Note: the PDK is modified. The flow below ran on ASAP7 with modified .lib files, in which the cells' delays, pin capacitances and power were randomly rescaled. The results are therefore not those of the original ASAP7. The other PDK files (.lef, .gds, wire RC) are unchanged.

<file path="src/rtl/unidad_control_mult_if.sv">
// unidad_control_mult_if: control/status bundle between the shift-add multiplier controller and its datapath
interface unidad_control_mult_if #(parameter int N = 8);
  logic Inicio;
  logic q0;
  logic CargaQ;
  logic ResetA;
  logic CargaA;
  logic DesplazaQ;
  logic Ocupado;
  logic Fin;
  logic [$clog2(N+1)-1:0] Cuenta;
  modport master (output Inicio, q0, input CargaQ, ResetA, CargaA, DesplazaQ, Ocupado, Fin, Cuenta);
  modport slave (input Inicio, q0, output CargaQ, ResetA, CargaA, DesplazaQ, Ocupado, Fin, Cuenta);
endinterface

</file>
<file path="src/rtl/unidad_control_mult.sv">
// unidad_control_mult: shift-add multiplier control FSM with separate iteration counter
// Optional macro UC_SUMA_DESPLAZA_EN merges the add and shift steps into one state (one cycle per bit).
module unidad_control_mult #(parameter int N = 8) (
  input logic clk,
  input logic reset,
  unidad_control_mult_if.slave bus
);
  localparam int W = $clog2(N+1);
`ifdef UC_SUMA_DESPLAZA_EN
  typedef enum logic [2:0] {REPOSO, CARGA, SUMA, FIN} state_t;
`else
  typedef enum logic [2:0] {REPOSO, CARGA, SUMA, DESPLAZA, FIN} state_t;
`endif
  state_t state, state_n;
  logic [W-1:0] cuenta;
  logic paso, ultimo;
`ifdef UC_SUMA_DESPLAZA_EN
  assign paso = state == SUMA;
`else
  assign paso = state == DESPLAZA;
`endif
  assign ultimo = cuenta + W'(1) == W'(N);
  always_ff @(posedge clk or negedge reset) begin
    if (!reset) begin
      state <= REPOSO;
      cuenta <= '0;
    end else begin
      state <= state_n;
      cuenta <= state == CARGA ? '0 : paso ? cuenta + W'(1) : cuenta;
    end
  end
  always_comb begin
    state_n = REPOSO;
    case (state)
      REPOSO:   state_n = bus.Inicio ? CARGA : REPOSO;
      CARGA:    state_n = SUMA;
`ifdef UC_SUMA_DESPLAZA_EN
      SUMA:     state_n = ultimo ? FIN : SUMA;
`else
      SUMA:     state_n = DESPLAZA;
      DESPLAZA: state_n = ultimo ? FIN : SUMA;
`endif
      FIN:      state_n = bus.Inicio ? FIN : REPOSO;
      default:  state_n = REPOSO;
    endcase
  end
  assign bus.CargaQ = state == CARGA;
  assign bus.ResetA = state == CARGA;
  assign bus.CargaA = state == SUMA && bus.q0;
  assign bus.DesplazaQ = paso;
  assign bus.Ocupado = state == CARGA || state == SUMA || paso;
  assign bus.Fin = state == FIN;
  assign bus.Cuenta = cuenta;
endmodule

</file>
<file path="src/flat_wrapper.sv">
// flat-port wrapper written by rule: the top's interface ports become plain ports
module unidad_control_mult_flat 
#(parameter int N = 8)
  (clk, reset, bus_Inicio, bus_q0, bus_CargaQ, bus_ResetA, bus_CargaA, bus_DesplazaQ, bus_Ocupado, bus_Fin, bus_Cuenta);
  unidad_control_mult_if #(.N(N)) bus_i ();
  input logic clk;
  input logic reset;
  input wire logic [$bits(bus_i.Inicio)-1:0] bus_Inicio;
  input wire logic [$bits(bus_i.q0)-1:0] bus_q0;
  output wire logic [$bits(bus_i.CargaQ)-1:0] bus_CargaQ;
  output wire logic [$bits(bus_i.ResetA)-1:0] bus_ResetA;
  output wire logic [$bits(bus_i.CargaA)-1:0] bus_CargaA;
  output wire logic [$bits(bus_i.DesplazaQ)-1:0] bus_DesplazaQ;
  output wire logic [$bits(bus_i.Ocupado)-1:0] bus_Ocupado;
  output wire logic [$bits(bus_i.Fin)-1:0] bus_Fin;
  output wire logic [$bits(bus_i.Cuenta)-1:0] bus_Cuenta;
  assign bus_i.Inicio = bus_Inicio;
  assign bus_i.q0 = bus_q0;
  assign bus_CargaQ = bus_i.CargaQ;
  assign bus_ResetA = bus_i.ResetA;
  assign bus_CargaA = bus_i.CargaA;
  assign bus_DesplazaQ = bus_i.DesplazaQ;
  assign bus_Ocupado = bus_i.Ocupado;
  assign bus_Fin = bus_i.Fin;
  assign bus_Cuenta = bus_i.Cuenta;
  unidad_control_mult #(.N(N)) u_core (.clk(clk), .reset(reset), .bus(bus_i));
endmodule
</file>
<file path="config.mk">
export PLATFORM = asap7
export DESIGN_NAME = unidad_control_mult_flat
export DESIGN_NICKNAME = d
export VERILOG_FILES = /design/src/rtl/unidad_control_mult_if.sv /design/src/rtl/unidad_control_mult.sv /design/src/flat_wrapper.sv
export SDC_FILE = /design/constraint.sdc
export NUM_CORES = 1
export LEC_CHECK = 0
export BC_NLDM_LIB_FILES = /design/modified/asap7sc7p5t_AO_RVT_FF_nldm_211120.lib /design/modified/asap7sc7p5t_INVBUF_RVT_FF_nldm_220122.lib /design/modified/asap7sc7p5t_OA_RVT_FF_nldm_211120.lib /design/modified/asap7sc7p5t_SIMPLE_RVT_FF_nldm_211120.lib /design/modified/asap7sc7p5t_SEQ_RVT_FF_nldm_220123.lib
export BUFFER_PORTS_ARGS = -buffer_cell BUFx2_ASAP7_75t_R
export CAP_MARGIN = 20
export CORE_AREA = 1 1 5.1 5.3
export CORNER = BC
export CTS_CLUSTER_DIAMETER = 8
export DETAILED_ROUTE_END_ITERATION = 8
export DIE_AREA = 0 0 6.1 6.3
export PLACE_DENSITY = 0.59
export SLEW_MARGIN = 20
export SYNTH_ARGS = -nofsm -noshare
export SYNTH_HDL_FRONTEND = slang
export SYNTH_SLANG_ARGS = --single-unit
</file>
<file path="constraint.sdc">
# times in ps, capacitances in fF
create_clock -name clk -period 210 [get_ports clk]
set_clock_uncertainty 15 [all_clocks]
set_input_delay 10.5 -clock clk [delete_from_list [all_inputs] [get_ports clk]]
set_output_delay 10.5 -clock clk [all_outputs]
set_load 2 [all_outputs]
</file>
<file path="asap7_excerpts/config.mk">
# Excerpt of asap7/config.mk
# A value set with ?= is a default, which the design's own settings replace.
export DONT_USE_CELLS          = *x1p*_ASAP7* *xp*_ASAP7*
export DONT_USE_CELLS          += SDF* ICG*
export PLACE_DENSITY ?= 0.60
export MIN_ROUTING_LAYER       ?= M2
export MIN_CLK_ROUTING_LAYER   ?= M4
export MAX_ROUTING_LAYER       ?= M7
</file>
<file path="asap7_excerpts/tech.lef">
# Excerpt of asap7/lef/asap7_tech_1x_201209.lef
LAYER M2
  TYPE ROUTING ;
  DIRECTION HORIZONTAL ;
  WIDTH 0.018 ;
  PITCH 0.045 0.036 ;
END M2
LAYER M3
  TYPE ROUTING ;
  DIRECTION VERTICAL ;
  PITCH 0.036 ;
  WIDTH 0.018 ;
END M3
LAYER M4
  TYPE ROUTING ;
  DIRECTION HORIZONTAL ;
  PITCH 0.048 ;
  WIDTH 0.024 ;
END M4
LAYER M5
  TYPE ROUTING ;
  DIRECTION VERTICAL ;
  PITCH 0.048 ;
  WIDTH 0.024 ;
END M5
LAYER M6
  TYPE ROUTING ;
  DIRECTION HORIZONTAL ;
  PITCH 0.064 ;
  WIDTH 0.032 ;
END M6
LAYER M7
  TYPE ROUTING ;
  DIRECTION VERTICAL ;
  PITCH 0.064 ;
  WIDTH 0.032 ;
  TYPE ROUTING ;
  DIRECTION VERTICAL ;
END M7
# Excerpt of asap7/lef/asap7sc7p5t_28_R_1x_220121a.lef
SITE asap7sc7p5t
  CLASS CORE ;
  SIZE 0.054 BY 0.270 ;
END asap7sc7p5t
</file>
<file path="asap7_excerpts/setRC.tcl">
# Excerpt of asap7/setRC.tcl
# Resistance in kohm and capacitance in fF, per um of wire. Final timing uses extracted values instead.
set_layer_rc -layer M2 -resistance 4.62311E-02 -capacitance 1.84542E-01
set_layer_rc -layer M3 -resistance 3.63251E-02 -capacitance 1.53955E-01
set_layer_rc -layer M4 -resistance 2.03083E-02 -capacitance 1.89434E-01
set_layer_rc -layer M5 -resistance 1.93005E-02 -capacitance 1.71593E-01
set_layer_rc -layer M6 -resistance 1.18619E-02 -capacitance 1.76146E-01
set_layer_rc -layer M7 -resistance 1.25311E-02 -capacitance 1.47030E-01
set_wire_rc -signal -resistance 3.23151E-02 -capacitance 1.73323E-01
set_wire_rc -clock -resistance 5.13971E-02 -capacitance 1.44549E-01
</file>
<file path="asap7_excerpts/modified/cells.lib">
/* Modified .lib (not the original ASAP7 values) */
/* Excerpt of the modified library that the flow read. It holds, for a selection of cell families,
   the type with the most total area after synthesis (run 1). Some cells of the worst setup path
   after layout (run 1) are included. Some of that path's arcs have their delay table, with only the
   index points near the path's slews and loads. Further tables are examples, with their first few
   index points only. All files have the units and conditions of the first. Everything else is left
   out. */
/* /design/modified/asap7sc7p5t_AO_RVT_FF_nldm_211120.lib (modified) */
library (asap7sc7p5t_AO_RVT_FF_nldm_211120) {
  delay_model : table_lookup;
  capacitive_load_unit (1,ff);
  leakage_power_unit : "1pW";
  time_unit : "1ps";
  voltage_unit : "1V";
  input_threshold_pct_fall : 50;
  input_threshold_pct_rise : 50;
  nom_voltage : 0.77;
  output_threshold_pct_fall : 50;
  output_threshold_pct_rise : 50;
  slew_lower_threshold_pct_fall : 10;
  slew_lower_threshold_pct_rise : 10;
  slew_upper_threshold_pct_fall : 90;
  slew_upper_threshold_pct_rise : 90;
  lu_table_template (delay_template_7x7_x1) {
    variable_1 : input_net_transition;
    variable_2 : total_output_net_capacitance;
  }
  cell (AOI211x1_ASAP7_75t_R) {
    area : 0.17496;
    leakage_power () {
      value : 84.4867;
    }
    pin (Y) {
      direction : output;
      function : "(!A1 * !B * !C) + (!A2 * !B * !C)";
      timing () {
        related_pin : "A1";
        timing_sense : negative_unate;
        timing_type : combinational;
        cell_rise (delay_template_7x7_x1) {
          index_1 ("5, 10, 20");
          index_2 ("0.72, 1.44, 2.88");
          values ( \
            "17.1354, 22.0401, 31.7538", \
            "19.0058, 23.933, 33.6623", \
            "21.7658, 27.0533, 36.935" \
          );
        }
      }
    }
    pin (A1) {
      direction : input;
      capacitance : 0.787562;
    }
    pin (A2) {
      direction : input;
      capacitance : 0.85742;
    }
    pin (B) {
      direction : input;
      capacitance : 0.838563;
    }
    pin (C) {
      direction : input;
      capacitance : 0.911325;
    }
  }
}
/* /design/modified/asap7sc7p5t_INVBUF_RVT_FF_nldm_220122.lib (modified) */
library (asap7sc7p5t_INVBUF_RVT_FF_nldm_211120) {
  lu_table_template (delay_template_7x7_x1) {
    variable_1 : input_net_transition;
    variable_2 : total_output_net_capacitance;
  }
  power_lut_template (power_template_7x7_x1) {
    variable_1 : input_transition_time;
    variable_2 : total_output_net_capacitance;
  }
  cell (BUFx2_ASAP7_75t_R) {
    area : 0.0729;
    leakage_power () {
      value : 134.817;
    }
    pin (Y) {
      direction : output;
      function : "A";
      timing () {
        related_pin : "A";
        timing_sense : positive_unate;
        timing_type : combinational;
        cell_rise (delay_template_7x7_x1) {
          index_1 ("5, 10, 20");
          index_2 ("1.44, 2.88");
          values ( \
            "13.4747, 15.9031", \
            "15.0938, 17.516", \
            "17.9631, 20.3702" \
          );
        }
      }
      internal_power () {
        related_pin : "A";
        rise_power (power_template_7x7_x1) {
          index_1 ("5, 10");
          index_2 ("1.44, 2.88");
          values ( \
            "0.265862, 0.277995", \
            "0.257904, 0.268469" \
          );
        }
      }
    }
    pin (A) {
      direction : input;
      capacitance : 0.536649;
    }
  }
  cell (BUFx3_ASAP7_75t_R) {
    area : 0.08748;
    pin (Y) {
      direction : output;
      function : "A";
      timing () {
        related_pin : "A";
        timing_sense : positive_unate;
        timing_type : combinational;
        cell_rise (delay_template_7x7_x1) {
          index_1 ("20, 40");
          index_2 ("2.88, 5.76");
          values ( \
            "18.3698, 21.4141", \
            "22.1849, 25.2635" \
          );
        }
      }
    }
    pin (A) {
      direction : input;
      capacitance : 0.644967;
    }
  }
  cell (INVx1_ASAP7_75t_R) {
    area : 0.04374;
    leakage_power () {
      value : 34.247;
    }
    pin (Y) {
      direction : output;
      function : "!A";
      timing () {
        related_pin : "A";
        timing_sense : negative_unate;
        timing_type : combinational;
        cell_rise (delay_template_7x7_x1) {
          index_1 ("5, 10");
          index_2 ("0.72, 1.44");
          values ( \
            "9.16355, 12.6479", \
            "11.7713, 15.6149" \
          );
        }
      }
    }
    pin (A) {
      direction : input;
      capacitance : 0.594833;
    }
  }
}
/* /design/modified/asap7sc7p5t_OA_RVT_FF_nldm_211120.lib (modified) */
library (asap7sc7p5t_OA_RVT_FF_nldm_211120) {
  lu_table_template (delay_template_7x7_x1) {
    variable_1 : input_net_transition;
    variable_2 : total_output_net_capacitance;
  }
  power_lut_template (power_template_7x7_x1) {
    variable_1 : input_transition_time;
    variable_2 : total_output_net_capacitance;
  }
  cell (OA211x2_ASAP7_75t_R) {
    area : 0.11664;
    leakage_power () {
      value : 147.226;
    }
    pin (Y) {
      direction : output;
      function : "(A1 * B * C) + (A2 * B * C)";
      timing () {
        related_pin : "A1";
        timing_sense : positive_unate;
        timing_type : combinational;
        cell_rise (delay_template_7x7_x1) {
          index_1 ("5, 10, 20");
          index_2 ("1.44, 2.88");
          values ( \
            "24.5859, 28.2492", \
            "26.3889, 29.9307", \
            "29.8604, 33.4881" \
          );
        }
      }
      internal_power () {
        related_pin : "C";
        when : "(!A1 * A2 * B)";
        rise_power (power_template_7x7_x1) {
          index_1 ("5, 10, 20");
          index_2 ("1.44, 2.88, 5.76");
          values ( \
            "0.183822, 0.188627, 0.196024", \
            "0.182117, 0.18676, 0.19422", \
            "0.180001, 0.183924, 0.186211" \
          );
        }
      }
    }
    pin (A1) {
      direction : input;
      capacitance : 0.400463;
    }
    pin (A2) {
      direction : input;
      capacitance : 0.42211;
    }
    pin (B) {
      direction : input;
      capacitance : 0.323393;
    }
    pin (C) {
      direction : input;
      capacitance : 0.330973;
    }
  }
}
/* /design/modified/asap7sc7p5t_SIMPLE_RVT_FF_nldm_211120.lib (modified) */
library (asap7sc7p5t_SIMPLE_RVT_FF_nldm_250407) {
  lu_table_template (delay_template_7x7) {
    variable_1 : input_net_transition;
    variable_2 : total_output_net_capacitance;
  }
  cell (AND3x1_ASAP7_75t_R) {
    area : 0.08748;
    cell_leakage_power : 119.292;
    leakage_power () {
      value : 119.292;
    }
    pin (Y) {
      direction : output;
      function : "(A * B * C)";
    }
    pin (A) {
      direction : input;
      capacitance : 0.450792;
    }
    pin (B) {
      direction : input;
      capacitance : 0.422588;
    }
    pin (C) {
      direction : input;
      capacitance : 0.445338;
    }
  }
  cell (AND4x2_ASAP7_75t_R) {
    area : 0.11664;
    pin (Y) {
      direction : output;
      function : "(A * B * C * D)";
      timing () {
        related_pin : "C";
        timing_sense : positive_unate;
        timing_type : combinational;
        cell_rise (delay_template_7x7) {
          index_1 ("5, 10, 20");
          index_2 ("1.44, 2.88");
          values ( \
            "45.4678, 51.1931", \
            "46.8358, 52.5613", \
            "49.3715, 55.0921" \
          );
        }
      }
    }
    pin (A) {
      direction : input;
      capacitance : 0.453225;
    }
    pin (B) {
      direction : input;
      capacitance : 0.423413;
    }
    pin (C) {
      direction : input;
      capacitance : 0.421843;
    }
    pin (D) {
      direction : input;
      capacitance : 0.434078;
    }
  }
  cell (NAND2x1_ASAP7_75t_R) {
    area : 0.08748;
    cell_leakage_power : 77.4042;
    leakage_power () {
      value : 77.4042;
    }
    pin (Y) {
      direction : output;
      function : "(!A) + (!B)";
      timing () {
        related_pin : "A";
        timing_sense : negative_unate;
        timing_type : combinational;
        cell_rise (delay_template_7x7) {
          index_1 ("5, 10");
          index_2 ("0.72, 1.44, 2.88");
          values ( \
            "12.4855, 15.7091, 21.9754", \
            "15.1243, 18.3672, 24.6761" \
          );
        }
      }
    }
    pin (A) {
      direction : input;
      capacitance : 1.0574;
    }
    pin (B) {
      direction : input;
      capacitance : 1.05894;
    }
  }
  cell (NOR3x1_ASAP7_75t_R) {
    area : 0.16038;
    cell_leakage_power : 78.5485;
    leakage_power () {
      value : 78.5485;
    }
    pin (Y) {
      direction : output;
      function : "(!A * !B * !C)";
      timing () {
        related_pin : "A";
        timing_sense : negative_unate;
        timing_type : combinational;
        cell_rise (delay_template_7x7) {
          index_1 ("5, 10");
          index_2 ("0.72, 1.44, 2.88");
          values ( \
            "8.7103, 11.3902, 16.5423", \
            "10.4793, 13.1952, 18.3617" \
          );
        }
      }
    }
    pin (A) {
      direction : input;
      capacitance : 1.14818;
    }
    pin (B) {
      direction : input;
      capacitance : 1.11719;
    }
    pin (C) {
      direction : input;
      capacitance : 1.08576;
    }
  }
  cell (OR5x1_ASAP7_75t_R) {
    area : 0.11664;
    cell_leakage_power : 91.3577;
    leakage_power () {
      value : 91.3577;
    }
    pin (Y) {
      direction : output;
      function : "(A) + (B) + (C) + (D) + (E)";
      timing () {
        related_pin : "A";
        timing_sense : positive_unate;
        timing_type : combinational;
        cell_rise (delay_template_7x7) {
          index_1 ("5, 10");
          index_2 ("0.72, 1.44");
          values ( \
            "16.3747, 19.3003", \
            "18.4496, 21.3748" \
          );
        }
      }
    }
    pin (A) {
      direction : input;
      capacitance : 0.391465;
    }
    pin (B) {
      direction : input;
      capacitance : 0.36051;
    }
    pin (C) {
      direction : input;
      capacitance : 0.359127;
    }
    pin (D) {
      direction : input;
      capacitance : 0.359407;
    }
    pin (E) {
      direction : input;
      capacitance : 0.387538;
    }
  }
  cell (TIEHIx1_ASAP7_75t_R) {
    area : 0.04374;
    cell_leakage_power : 1.21943;
    leakage_power () {
      value : 1.21943;
    }
    pin (H) {
      direction : output;
      function : "1";
    }
  }
}
/* /design/modified/asap7sc7p5t_SEQ_RVT_FF_nldm_220123.lib (modified) */
library (asap7sc7p5t_SEQ_RVT_FF_nldm_220123) {
  lu_table_template (delay_template_7x7) {
    variable_1 : input_net_transition;
    variable_2 : total_output_net_capacitance;
  }
  power_lut_template (passive_power_template_7x1) {
    variable_1 : input_transition_time;
  }
  cell (DFFASRHQNx1_ASAP7_75t_R) {
    area : 0.37908;
    leakage_power () {
      value : 181.137;
    }
    pin (QN) {
      direction : output;
      function : "IQN";
      timing () {
        related_pin : "CLK";
        timing_sense : non_unate;
        timing_type : rising_edge;
        cell_rise (delay_template_7x7) {
          index_1 ("5, 10, 20, 40");
          index_2 ("2.88, 5.76");
          values ( \
            "50.0098, 60.4621", \
            "51.6601, 62.1102", \
            "54.5844, 65.0377", \
            "58.827, 69.2795" \
          );
        }
      }
    }
    pin (CLK) {
      direction : input;
      capacitance : 0.477994;
      internal_power () {
        when : "(!D * !RESETN * !SETN * !QN)";
        rise_power (passive_power_template_7x1) {
          index_1 ("5, 10");
          values ( \
            "0.451575, 0.445041" \
          );
        }
      }
    }
    pin (D) {
      direction : input;
      capacitance : 0.592258;
    }
    pin (RESETN) {
      direction : input;
      capacitance : 0.762764;
    }
    pin (SETN) {
      direction : input;
      capacitance : 1.10624;
    }
    ff (IQN,IQNN) {
      clear : "!SETN";
      clocked_on : "CLK";
      next_state : "!D";
      preset : "!RESETN";
    }
  }
}
</file>
Results with the modified .lib:
Word level (Yosys, flattened, before mapping)
Cells that the tools add are included.
{"block": "totals", "regBits": 7}
{"block": "op_classes", "n_mux": 6, "eq_ne": 5, "add_sub_neg": 1, "n_reduce_logical": 5}
{"op": "one-hot mux 3 bit (5 select lines)", "n": 1}
{"op": "two-way mux 4 bit", "n": 2}
{"op": "== test 3 x 2 -> 1 bit (second input constant)", "n": 2}
{"op": "two-way mux 3 bit", "n": 2}
{"op": "adder 4 x 1 -> 4 bit (second input constant)", "n": 1}
{"op": "== test 4 bit (second input constant)", "n": 1}
{"op": "== test 3 x 1 -> 1 bit (second input constant)", "n": 1}
{"op": "== test 3 bit (second input constant)", "n": 1}
{"op": "logical NOT 3 bit", "n": 1}
{"op": "logical OR 1 bit", "n": 2}
{"op": "nonzero test 2 bit", "n": 1}
{"op": "logical AND 1 bit", "n": 1}
{"op": "two-way mux 1 bit", "n": 1}

Logic depth before layout (Yosys ltp)
Gate-level depths: netlist (run 1).
{"block": "logic_depth", "ltp_word": 4, "depth_mapped": 4}

Worst setup path after synthesis (run 1)
Ideal clock, no wire load.
{"block": "synth_path", "path_type": "reg2reg", "from": "register u_core.state[0]", "to": "register u_core.state[2]", "arrival_ps": 161.3, "period_less_slack_ps": 192.5, "slack_ps": 17.5, "n_path_buf": 0, "required_ps": 178.8, "path_stages_with_launch": 4, "setup_ps": 16.2, "path_cell_list": "DFFASRHQNx1 -> INVx5 -> AND5x1 -> AO21x2"}
{"block": "synth_between", "elab_chain_len": 2}
{"element": "from (decl)", "line": "unidad_control_mult.sv:14", "text": "state_t state, state_n;"}
{"element": "from (signal assigned)", "line": "unidad_control_mult.sv:28", "text": "state <= state_n;"}
{"element": "== test 3 bit (tied with other cells)", "line": "unidad_control_mult.sv:34", "text": "case (state)"}
{"element": "one-hot mux 3 bit (5 select lines) *", "line": "unidad_control_mult.sv:34"}
{"element": "named net u_core.state_n[2]", "line": "unidad_control_mult.sv:14"}
Mark *: on every way through the listed nets, which the timed path passes. The rest lies on a longest branch.
A chain may end at the register's enable or synchronous reset.

Worst setup path after layout (run 1)
{"block": "layout_path", "from": "register u_core.state[0]", "to": "output port bus_CargaA"}
{"block": "layout_between", "elab_chain_len": 2}
{"element": "== test 3 x 2 -> 1 bit", "line": "unidad_control_mult.sv:49", "text": "assign bus.CargaA = state == SUMA && bus.q0;"}
{"element": "logical AND 1 bit", "line": "unidad_control_mult.sv:49"}
{"element": "to (decl)", "line": "flat_wrapper.sv:12", "text": "output wire logic [$bits(bus_i.CargaA)-1:0] bus_CargaA;"}
No other way between the ends.

The excerpt's cells in the synthesized netlist (run 1)
{"cell": "DFFASRHQNx1", "n": 7, "total_area_um2": 2.654}
{"cell": "BUFx2", "n": 6, "total_area_um2": 0.437}
{"cell": "OA211x2", "n": 3, "total_area_um2": 0.350}
{"cell": "AND3x1", "n": 3, "total_area_um2": 0.262}
{"cell": "OR5x1", "n": 2, "total_area_um2": 0.233}
{"cell": "AOI211x1", "n": 1, "total_area_um2": 0.175}
{"cell": "INVx1", "n": 4, "total_area_um2": 0.175}
{"cell": "NOR3x1", "n": 1, "total_area_um2": 0.160}
{"cell": "AND4x2", "n": 1, "total_area_um2": 0.117}
{"cell": "NAND2x1", "n": 1, "total_area_um2": 0.087}
{"cell": "TIEHIx1", "n": 1, "total_area_um2": 0.044}
{"cell": "other types (12)", "n": 14, "total_area_um2": 1.429}
{"cell": "all cells", "n": 44, "total_area_um2": 6.124}

Slew, load and delay along the final worst setup path (run 1)
Loads are pin plus wire capacitance. Wire resistance can move a delay away from a plain table lookup.
{"block": "layout_path_start", "path_type": "reg2out", "launch_clock_arrival_ps": 28.0}
{"cell": "DFFASRHQNx1", "pins": "CLK -> QN", "edges": "rise -> rise", "input_wire_delay_ps": 0.0, "input_slew_ps": 11.3, "fanout": 2, "load_fF": 3.62, "cell_delay_ps": 54.6, "out_arrival_ps": 82.6}
{"cell": "BUFx3", "pins": "A -> Y", "edges": "rise -> rise", "input_wire_delay_ps": 0.1, "input_slew_ps": 34.9, "fanout": 7, "load_fF": 4.08, "cell_delay_ps": 22.4, "out_arrival_ps": 105.0}
{"cell": "AND4x2", "pins": "C -> Y", "edges": "rise -> rise", "input_wire_delay_ps": 0.4, "input_slew_ps": 12.9, "fanout": 1, "load_fF": 0.58, "cell_delay_ps": 44.1, "out_arrival_ps": 149.5}
{"cell": "BUFx2", "pins": "A -> Y", "edges": "rise -> rise", "input_wire_delay_ps": 0.0, "input_slew_ps": 15.9, "fanout": 1, "load_fF": 2.19, "cell_delay_ps": 17.9, "out_arrival_ps": 167.5}
{"block": "layout_path_end", "arrival_ps": 167.8, "required_ps": 184.5, "slack_ps": 16.7}

Results with the modified .lib:
==> flow_summary.ini, run 1 <==
[detailed_routing]
dr.pass1.iters = 2
wirelength_um = 127
vias_per_cell = 5.071
drc_violation_count_after_routing = 0
number_of_vias_in_the_routed_layout = 502
antenna_left = 0
drt_first_iter_violations = 6
post_drt_wl_per_cell_um = 1.283

[timing]
setup_viol = 0
layout_worst_path_cycle_share_pct = 92.04
unrepaired_setup_endpoints_after_global_routing = false
fin_tns_setup_ps = 0
hold_fails_final_rpt = 0
minimum_period_implied_by_the_final_worst_setup_slack_ps = 193.3
finalWorstSetupSlack_ps = 16.73
tightest_slew_ps = 35.06
fin_hold_ws_ps = 6.497
drv_slew = 0
maxSlewHeadroom_pct = 89.04
achievable-frequency_mhz = 5174

[synth]
ys_dominant_reg_cell = DFFASRHQNx1_ASAP7_75t_R
synth_most_common_cell = DFFASRHQNx1_ASAP7_75t_R
ys_top_cells_by_count = DFFASRHQNx1_ASAP7_75t_R (7), BUFx2_ASAP7_75t_R (6), INVx1_ASAP7_75t_R (4)
postSynthAreaPerCell_um2 = 0.1392
synthesis.instances = 44
synth_seq_cells = 7
yosys.cell_types.count = 23
synth-seq-area-share_pct = 43.33
yosys.area.top_type_share_pct = 43.33
synth_top_area_cell = DFFASRHQNx1_ASAP7_75t_R
synth_top_cells_by_area = DFFASRHQNx1_ASAP7_75t_R (43%), BUFx2_ASAP7_75t_R (7.1%), OA211x2_ASAP7_75t_R (5.7%)
post_synthesis_instance_area_um2 = 6.124
synth_warnings = 1
synthArstFlopShare_pct = 100.0

[clock_tree]
cts_buffer_depth = 2
post-cts-setup-buffers = 0
root_buffer_master = BUFx2_ASAP7_75t_R
cts_tree = done
latest_clock_arrival_within_the_worst_skew_pair_ps = 28
numCtsBuffers = 3
h-tree-depth = 1
post_cts_resize_count = 0
postCtsHoldBufs = 5
worst_setup_hold_path_clk_slew_ps = 11
clock_sinks = 7

[placement]
gp_congestion = 0.4795
dpl.hpwl_um = 96.10
port_buffers = 13
pre_cts_slack_ps = 26.47

[grt]
gr-usage-m3_pct = 7.567
vias_in_the_first_global_route = 507
use_m4_pct = 2.064
grt_first_pass_wirelength_um = 212
pin_count_of_the_biggest_net_entering_global_routing = 11
gr-usage-m2_pct = 9.721
grt_util_all_layers_pct = 4.432
overflow = 0
busiest_layer = M2

[status]
status = finished clean

[critical_path]
crit_type = reg2out
worstPathCellList = BUFx3 > AND4x2 > BUFx2
count_of_buffer_and_inverter_cells_on_the_critical_path = 2
worst_ep_arrival_time_ps = 168
critical_path.endpoint_type = output port
critical_path.max_stage_delay_ps = 55
worst_setup_path_startpoint = u_core.state[0]
cp_slowest_cell = DFFASRHQNx1_ASAP7_75t_R
worst_setup_path_start_kind = flop
data_required_time_at_the_worst_endpoint_ps = 185
rr_endpoint = u_core.state[2]
timing.reg2reg.setup_slack_ps = 24
worstPathMaxFanout = 7
worst-r2r-cell-count = 3
r2r_start = u_core.state[0]
cell_family_with_the_largest_share_of_critical_path_delay = flip-flops

[floorplanning]
design.die.area_um2 = 38.43
die_h_um = 6.300
placementRows = 15
design.portCount = 14
design.core.area_um2 = 16.40
die_width_um = 6.100
initial_core_util_pct = 37.34

[pwr]
clockPowerShare_pct = 13.0
finalPower_w = 0.0003626
leakage_nw = 5.834
pwr_cell_area_nw_per_um2 = 41730
power_switching_share_pct = 35.63
combPwrFrac_pct = 49.2
seq_power_share_pct = 37.8
internal-power_w = 0.0002334
switching_power_w = 0.0001292
power.ir.vdd_worst_mv = 7.275

[layout]
finish.utilization_pct = 52.98
drive_gt1_share_pct = 52.17
num-nets-final = 74
area.growth.synth_to_final_pct = 41.90
num_antenna_cells = 0

[hold_path]
timing.hold.worst_endpoint = u_core.state[0]
min_delay_path_depth = 3
worst_hold_startpoint = bus_Inicio
min-delay-path-class = in2reg

[job]
drv_cap = 0
## metal layers
layer  wire [µm]  up-vias
M3            60       29
M1             -      195
M2            49      272
M7             0        -
M5             3        0
M6             0        0
M4            14        6
## logic make-up (layout without fill, tap and decap cells)
group           count (synthesis)  in the layout  synth area share, %
simple gates                   12             12                20.71
other cells                     1              7               0.7143
flops                           7              7                43.33
compound gates                 11             11                21.19
buf+inv                        13             32                14.05
## worst reg2reg max path, delay by kind of cell (launching register included)
| kind | cells | stage delay [ps] |
|---|---|---|
| buffers and inverters | 1 | 20 |
| AND/OR/NAND/NOR | 1 | 54 |
| AO/OA/AOI/OAI | 1 | 27 |
| flip-flops | 1 | 55 |
## power groups by stage
stage          clock (W)  combinational (W)  sequential (W)
4_1_cts        0.0000481           0.000180        0.000137
2_1_floorplan          0           0.000123        0.000142
5_1_grt        0.0000498           0.000187        0.000138
3_3_place_gp           0           0.000178        0.000139
6_report       0.0000473           0.000178        0.000137
3_5_place_dp           0           0.000177        0.000139
## registers in the layout, indices dropped and copies added, names as in the netlist
| name | flops |
|---|---|
| u_core.bus.Cuenta | 4 |
| u_core.state | 3 |
## through the flow
stage	instances	instance area, µm²
after floorplan	50	6.386
after global placement	90	8.034
after detailed placement	90	8.034
after CTS	99	8.690
after global routing	99	8.690
final	99	8.690
## cells in the final DEF (no fill, tap or decap), types with 2 or more instances in the layout
master,synthesis,routed
BUFx3_ASAP7_75t_R,0,3
DFFASRHQNx1_ASAP7_75t_R,7,7
OR5x1_ASAP7_75t_R,2,2
OA21x2_ASAP7_75t_R,2,2
AND3x1_ASAP7_75t_R,3,3
INVx1_ASAP7_75t_R,4,4
OA211x2_ASAP7_75t_R,3,3
BUFx2_ASAP7_75t_R,6,22
OAI21x1_ASAP7_75t_R,2,2
TIEHIx1_ASAP7_75t_R,1,7
## layout make-up
cell class                 instances  area, µm²
timing repair buffer              21      1.575
inverter                           7     0.4228
fill                             103      7.713
multi-input combinational         23      2.566
tap                               30     0.8748
clock buffer                       4     0.2916
sequential                         7      2.654
tie                                7     0.3062
## worst max-delay path by stage
stage / end / slack [ps] / cells past startpoint
2_1_floorplan: u_core.state[2] / 17 / 3
3_3_place_gp: u_core.state[2] / 27 / 3
3_5_place_dp: u_core.state[2] / 26 / 3
4_1_cts: bus_CargaA / 16 / 3
5_1_grt: bus_CargaA / 13 / 3
6_report: bus_CargaA / 17 / 3
No activity file was read; power rests on OpenSTA's default activity.
==> run 2: changes to the inputs <==
--- a/config.mk
+++ b/config.mk
@@ -13,6 +13,7 @@
 export CTS_CLUSTER_DIAMETER = 8
 export DETAILED_ROUTE_END_ITERATION = 8
 export DIE_AREA = 0 0 6.1 6.3
+export GPL_ROUTABILITY_DRIVEN = 0
 export PLACE_DENSITY = 0.59
 export SLEW_MARGIN = 20
 export SYNTH_ARGS = -nofsm -noshare
==> constraint.sdc (replaced) <==
# times in ps, capacitances in fF
create_clock -name clk -period 220 [get_ports clk]
set_clock_uncertainty 15 [all_clocks]
set_input_delay 11 -clock clk [delete_from_list [all_inputs] [get_ports clk]]
set_output_delay 11 -clock clk [all_outputs]
set_load 2 [all_outputs]
Results with the modified .lib:
==> run 2 against run 1 <==
Sequential cell count unchanged. Worst setup slack improved by 9.1 ps. First-iteration DRC count decreased by 100%. Register-to-register slack improved by 10 ps. Core utilization unchanged. Sequential share of layout area unchanged. Worst hold slack got worse by 0.24 ps. Final cell count unchanged.
==> flow_summary.ini, run 2 (same netlist as run 1, synthesis figures left out) <==
[grt]
vias_in_the_first_global_route = 528
overflow = 0
grt_first_pass_wirelength_um = 220
pin_count_of_the_biggest_net_entering_global_routing = 11
grt_util_all_layers_pct = 4.664

[timing]
unrepaired_setup_endpoints_after_global_routing = false
tightest_slew_ps = 34.76
layout_worst_path_cycle_share_pct = 88.28
achievable-frequency_mhz = 5149
maxSlewHeadroom_pct = 89.14
drv_slew = 0
minimum_period_implied_by_the_final_worst_setup_slack_ps = 194.2
setup_viol = 0
hold_fails_final_rpt = 0
fin_tns_setup_ps = 0

[detailed_routing]
vias_per_cell = 5.343
dr.pass1.iters = 1
drc_violation_count_after_routing = 0
drt_first_iter_violations = 0
post_drt_wl_per_cell_um = 1.333
number_of_vias_in_the_routed_layout = 529
antenna_left = 0
wirelength_um = 132

[clock_tree]
cts_tree = done
cts_buffer_depth = 2
root_buffer_master = BUFx2_ASAP7_75t_R
h-tree-depth = 1
latest_clock_arrival_within_the_worst_skew_pair_ps = 28
worst_setup_hold_path_clk_slew_ps = 11
clock_sinks = 7
numCtsBuffers = 3

[critical_path]
cp_slowest_cell = DFFASRHQNx1_ASAP7_75t_R
worst_ep_arrival_time_ps = 168
worst_setup_path_start_kind = flop
critical_path.endpoint_type = output port
worstPathMaxFanout = 7
critical_path.max_stage_delay_ps = 53
worstPathCellList = INVx4 > AND4x2 > BUFx2
data_required_time_at_the_worst_endpoint_ps = 194
crit_type = reg2out

[layout]
largest_reg_flops = 4
design_area_um2 = 8.690
layout.cells.non_filler = 99
area.growth.synth_to_final_pct = 41.90
leading_cell_type_in_the_layout_fill_and_taps_excluded = BUFx2_ASAP7_75t_R
num-nets-final = 74
final_cell_mix = BUFx2_ASAP7_75t_R (22), DFFASRHQNx1_ASAP7_75t_R (7), TIEHIx1_ASAP7_75t_R (7)
drive_gt1_share_pct = 52.17
num_antenna_cells = 0

[placement]
placed_cells_incl_taps = 90
placement.cell_area_um2 = 8.034
dpl.hpwl_um = 98
port_buffers = 13

[pwr]
power_switching_share_pct = 35.81
seq_power_share_pct = 37.7
pwr_cell_area_nw_per_um2 = 39940
finalPower_w = 0.0003470
internal-power_w = 0.0002228
power.ir.vdd_worst_mv = 6.834
switching_power_w = 0.0001243
leakage_nw = 5.834
combPwrFrac_pct = 49.2
clockPowerShare_pct = 13.1

[floorplanning]
design.core.area_um2 = 16.40
die_width_um = 6.100
die_h_um = 6.300
placementRows = 15
initial_core_util_pct = 37.34
design.portCount = 14
design.die.area_um2 = 38.43

[hold_path]
min-delay-path-class = in2reg

[status]
status = finished clean

[job]
drv_cap = 0
run 2: cell counts in the layout (fill, tap and decap cells not counted):
No cell type changed its count.
run 2: timing repair:
item,4_1_cts,5_1_grt
endpoints found under the hold margin,9,0
setup buffers,0,0
resized for setup,0,0
hold buffers,5,0
run 2: cell type report:
| type | count | area, µm² |
|---|---|---|
| Clock buffer | 4 | 0.2916 |
| Fill cell | 101 | 7.713 |
| Inverter | 7 | 0.4228 |
| Multi-Input combinational cell | 23 | 2.566 |
| Sequential cell | 7 | 2.654 |
| Tap cell | 30 | 0.8748 |
| Tie cell | 7 | 0.3062 |
| Timing Repair Buffer | 21 | 1.575 |
run 2: worst max-delay path, delay by kind of cell (launching register included):
kind,cells,cell delay (ps)
and+or+nand+nor,1,46
DFF,1,53
buffers and inverters,2,39
run 2: worst paths after layout:
check,startpoint,end,slack (ps),cells past startpoint
setup / recovery,u_core.state[1],bus_CargaA,26,3
hold reg to reg,u_core.bus.Cuenta[3],u_core.bus.Cuenta[3],30,1
hold / removal,bus_Inicio,u_core.state[0],6,3
min in group asynchronous,reset,u_core.bus.Cuenta[1],10,5
max in group asynchronous,reset,u_core.state[0],167,5
setup reg to reg,u_core.bus.Cuenta[0],u_core.state[2],34,3
run 2: through the flow:
step | utilization [%] | hold WS, ps | worst slack (ps)
2_1_floorplan | - | -22.26 | 27.50
3_3_place_gp | 48.98 | 0.5810 | 36.09
3_5_place_dp | 48.98 | 0.4525 | 35.84
4_1_cts | 52.98 | 5.755 | 25.07
5_1_grt | 52.98 | 5.296 | 20.92
6_report | 52.98 | 6.254 | 25.78
run 2: routing by layer:
| layer | part of all wire [%] | wire, µm | track usage, % | vias up |
|---|---|---|---|---|
| M1 | - | - | - | 195 |
| M2 | 33 | 43 | 9.824 | 280 |
| M3 | 45 | 59 | 8.218 | 47 |
| M4 | 17 | 23 | 2.408 | 7 |
| M5 | 3.8 | 5 | 2.720 | 0 |
| M6 | 0 | 0 | 0 | 0 |
| M7 | 0 | 0 | 0 | - |
run 2: power by group through the flow:
stage / registers (W) / clock network [W] / logic, W
after floorplan: 0.000135 / 0 / 0.000117
after global placement: 0.000132 / 0 / 0.000170
after detailed placement: 0.000133 / 0 / 0.000168
after CTS: 0.000131 / 0.0000458 / 0.000172
after global routing: 0.000132 / 0.0000479 / 0.000180
final: 0.000131 / 0.0000454 / 0.000171
==> run 3: changes to the inputs <==
--- a/config.mk
+++ b/config.mk
@@ -15,6 +15,7 @@
 export DIE_AREA = 0 0 6.1 6.3
 export GPL_ROUTABILITY_DRIVEN = 0
 export PLACE_DENSITY = 0.59
+export REMOVE_ABC_BUFFERS = 1
 export SLEW_MARGIN = 20
 export SYNTH_ARGS = -nofsm -noshare
 export SYNTH_HDL_FRONTEND = slang
Results with the modified .lib:
==> run 3 against run 2 <==
Core utilization fell by 0.53 points. Sequential cell count did not move. Die area did not move. Worst setup slack got worse by 16 ps. Final cell count fell by 1.0%. First-iteration DRC count rose by 14. Sequential share of layout area rose by 0.31 points. Non-clock buffer count fell by 1. Wire length fell by 7.6%. Critical path type unchanged. Critical endpoint is now bus_Fin.
==> flow_summary.ini, run 3 (same netlist as run 1, synthesis figures left out) <==
[status]
status = finished clean

[detailed_routing]
number_of_vias_in_the_routed_layout = 489
dr.pass1.iters = 3
wirelength_um = 122
drc_violation_count_after_routing = 0
detail_route.wirelength.m2_um = 48
drt_first_iter_violations = 14
post_drt_wl_per_cell_um = 1.245
vias_per_cell = 4.990
m3_length_um = 53
antenna_left = 0
routed-wl-m4_um = 14
top_layer_used = M5

[grt]
grt_first_pass_wirelength_um = 198
vias_in_the_first_global_route = 471
pin_count_of_the_biggest_net_entering_global_routing = 12
overflow = 0
grt_util_all_layers_pct = 4.433

[timing]
setup_viol = 0
minimum_period_implied_by_the_final_worst_setup_slack_ps = 210.5
tightest_slew_ps = 55.45
drv_slew = 0
fin_tns_setup_ps = 0
hold_fails_final_rpt = 0
achievable-frequency_mhz = 4751
unrepaired_setup_endpoints_after_global_routing = false
layout_worst_path_cycle_share_pct = 95.67
maxSlewHeadroom_pct = 82.67
finalWorstSetupSlack_ps = 9.518

[layout]
largest_reg_flops = 4
leading_cell_type_in_the_layout_fill_and_taps_excluded = BUFx2_ASAP7_75t_R
num-nets-final = 73
finish.utilization_pct = 52.44
final_cell_mix = BUFx2_ASAP7_75t_R (22), DFFASRHQNx1_ASAP7_75t_R (7), TIEHIx1_ASAP7_75t_R (7)
area.growth.synth_to_final_pct = 40.47
fillCellCount = 103
num_antenna_cells = 0
drive_gt1_share_pct = 51.47

[hold_path]
worst_hold_startpoint = bus_Inicio
timing.hold.worst_endpoint = u_core.state[0]
min_delay_path_depth = 3
min-delay-path-class = in2reg

[clock_tree]
latest_clock_arrival_within_the_worst_skew_pair_ps = 28
post_cts_resize_count = 0
worst_setup_hold_path_clk_slew_ps = 11
cts_tree = done
clock_sinks = 7
numCtsBuffers = 3
root_buffer_master = BUFx2_ASAP7_75t_R
h-tree-depth = 1
cts_buffer_depth = 2

[critical_path]
timing.reg2reg.setup_slack_ps = 22
worst_setup_path_start_kind = flop
worstPathCellList = INVx2 > AND3x1 > BUFx2
worst-r2r-cell-count = 3
worst_ep_arrival_time_ps = 184
worstPathMaxFanout = 11
cell_family_with_the_largest_share_of_critical_path_delay = flip-flops
r2r_start = u_core.state[2]
rr_endpoint = u_core.state[2]
crit_type = reg2out
cp_slowest_cell = DFFASRHQNx1_ASAP7_75t_R
count_of_buffer_and_inverter_cells_on_the_critical_path = 2
data_required_time_at_the_worst_endpoint_ps = 194
critical_path.endpoint_type = output port
critical_path.max_stage_delay_ps = 65

[job]
drv_cap = 0

[floorplanning]
die_h_um = 6.300
die_width_um = 6.100
design.die.area_um2 = 38.43
placementRows = 15
design.portCount = 14
initial_core_util_pct = 37.34
design.core.area_um2 = 16.40

[pwr]
leakage_nw = 5.599
pwr_cell_area_nw_per_um2 = 39900
power.ir.vdd_worst_mv = 8.589

[placement]
dpl.hpwl_um = 93.30
port_buffers = 13
pre_cts_slack_ps = 25.09
run 3: cell types whose count changed in the layout (fill, tap and decap cells not counted):
cell,previous run,this run
BUFx3_ASAP7_75t_R,3,2
run 3: power by group:
part	internal (W)	total [W]	switching, W
clock	0.0000282	0.0000450	0.0000168
sequential	0.000105	0.000132	0.0000266
combinational	0.0000883	0.000166	0.0000780
run 3: worst min-delay path, delay by kind of cell:
family | cells | cell delay (ps)
AO/OA/AOI/OAI | 1 | 26
buffers and inverters | 2 | 24
run 3: area by class of cell:
cell class / count / area (µm²) / share of cell area, %
Sequential cell: 7 / 2.654 / 30.85
Multi-Input combinational cell: 23 / 2.566 / 29.83
Timing Repair Buffer: 20 / 1.487 / 17.29
Tap cell: 30 / 0.8748 / 10.17
Inverter: 7 / 0.4228 / 4.915
Tie cell: 7 / 0.3062 / 3.559
Clock buffer: 4 / 0.2916 / 3.390
run 3: timing repair:
| item | 4_1_cts | 5_1_grt |
|---|---|---|
| hold buffers | 5 | 0 |
| endpoints found under the hold margin | 9 | 0 |
| setup buffers | 0 | 0 |
run 3: stage by stage:
step / power, W / hold WS [ps] / cells / area, µm²
final: 0.0003432 / 5.589 / 98 / 8.602
after floorplan: 0.0002382 / -22.26 / 44 / 5.949
after global placement: 0.0002988 / 0.5703 / 89 / 7.946
after global routing: 0.0003580 / 3.899 / 98 / 8.602
after CTS: 0.0003464 / 5.048 / 98 / 8.602
after detailed placement: 0.0002996 / 0.5444 / 89 / 7.946
run 3: worst max-delay path by stage:
stage | start | end | slack [ps] | cells past startpoint
after global routing | u_core.state[2] | bus_Fin | 2 | 3
after detailed placement | u_core.state[2] | u_core.state[2] | 25 | 3
final | u_core.state[2] | bus_Fin | 10 | 3
after CTS | u_core.state[2] | bus_Fin | 9 | 3
after global placement | u_core.state[2] | u_core.state[2] | 28 | 3
after floorplan | u_core.state[2] | u_core.state[2] | 22 | 3
run 3: layer usage:
| layer | vias up | track usage, % |
|---|---|---|
| M1 | 193 | - |
| M2 | 266 | 9.317 |
| M3 | 25 | 6.672 |
| M4 | 5 | 2.638 |
| M5 | 0 | 3.808 |
| M6 | 0 | 0 |
| M7 | - | 0 |
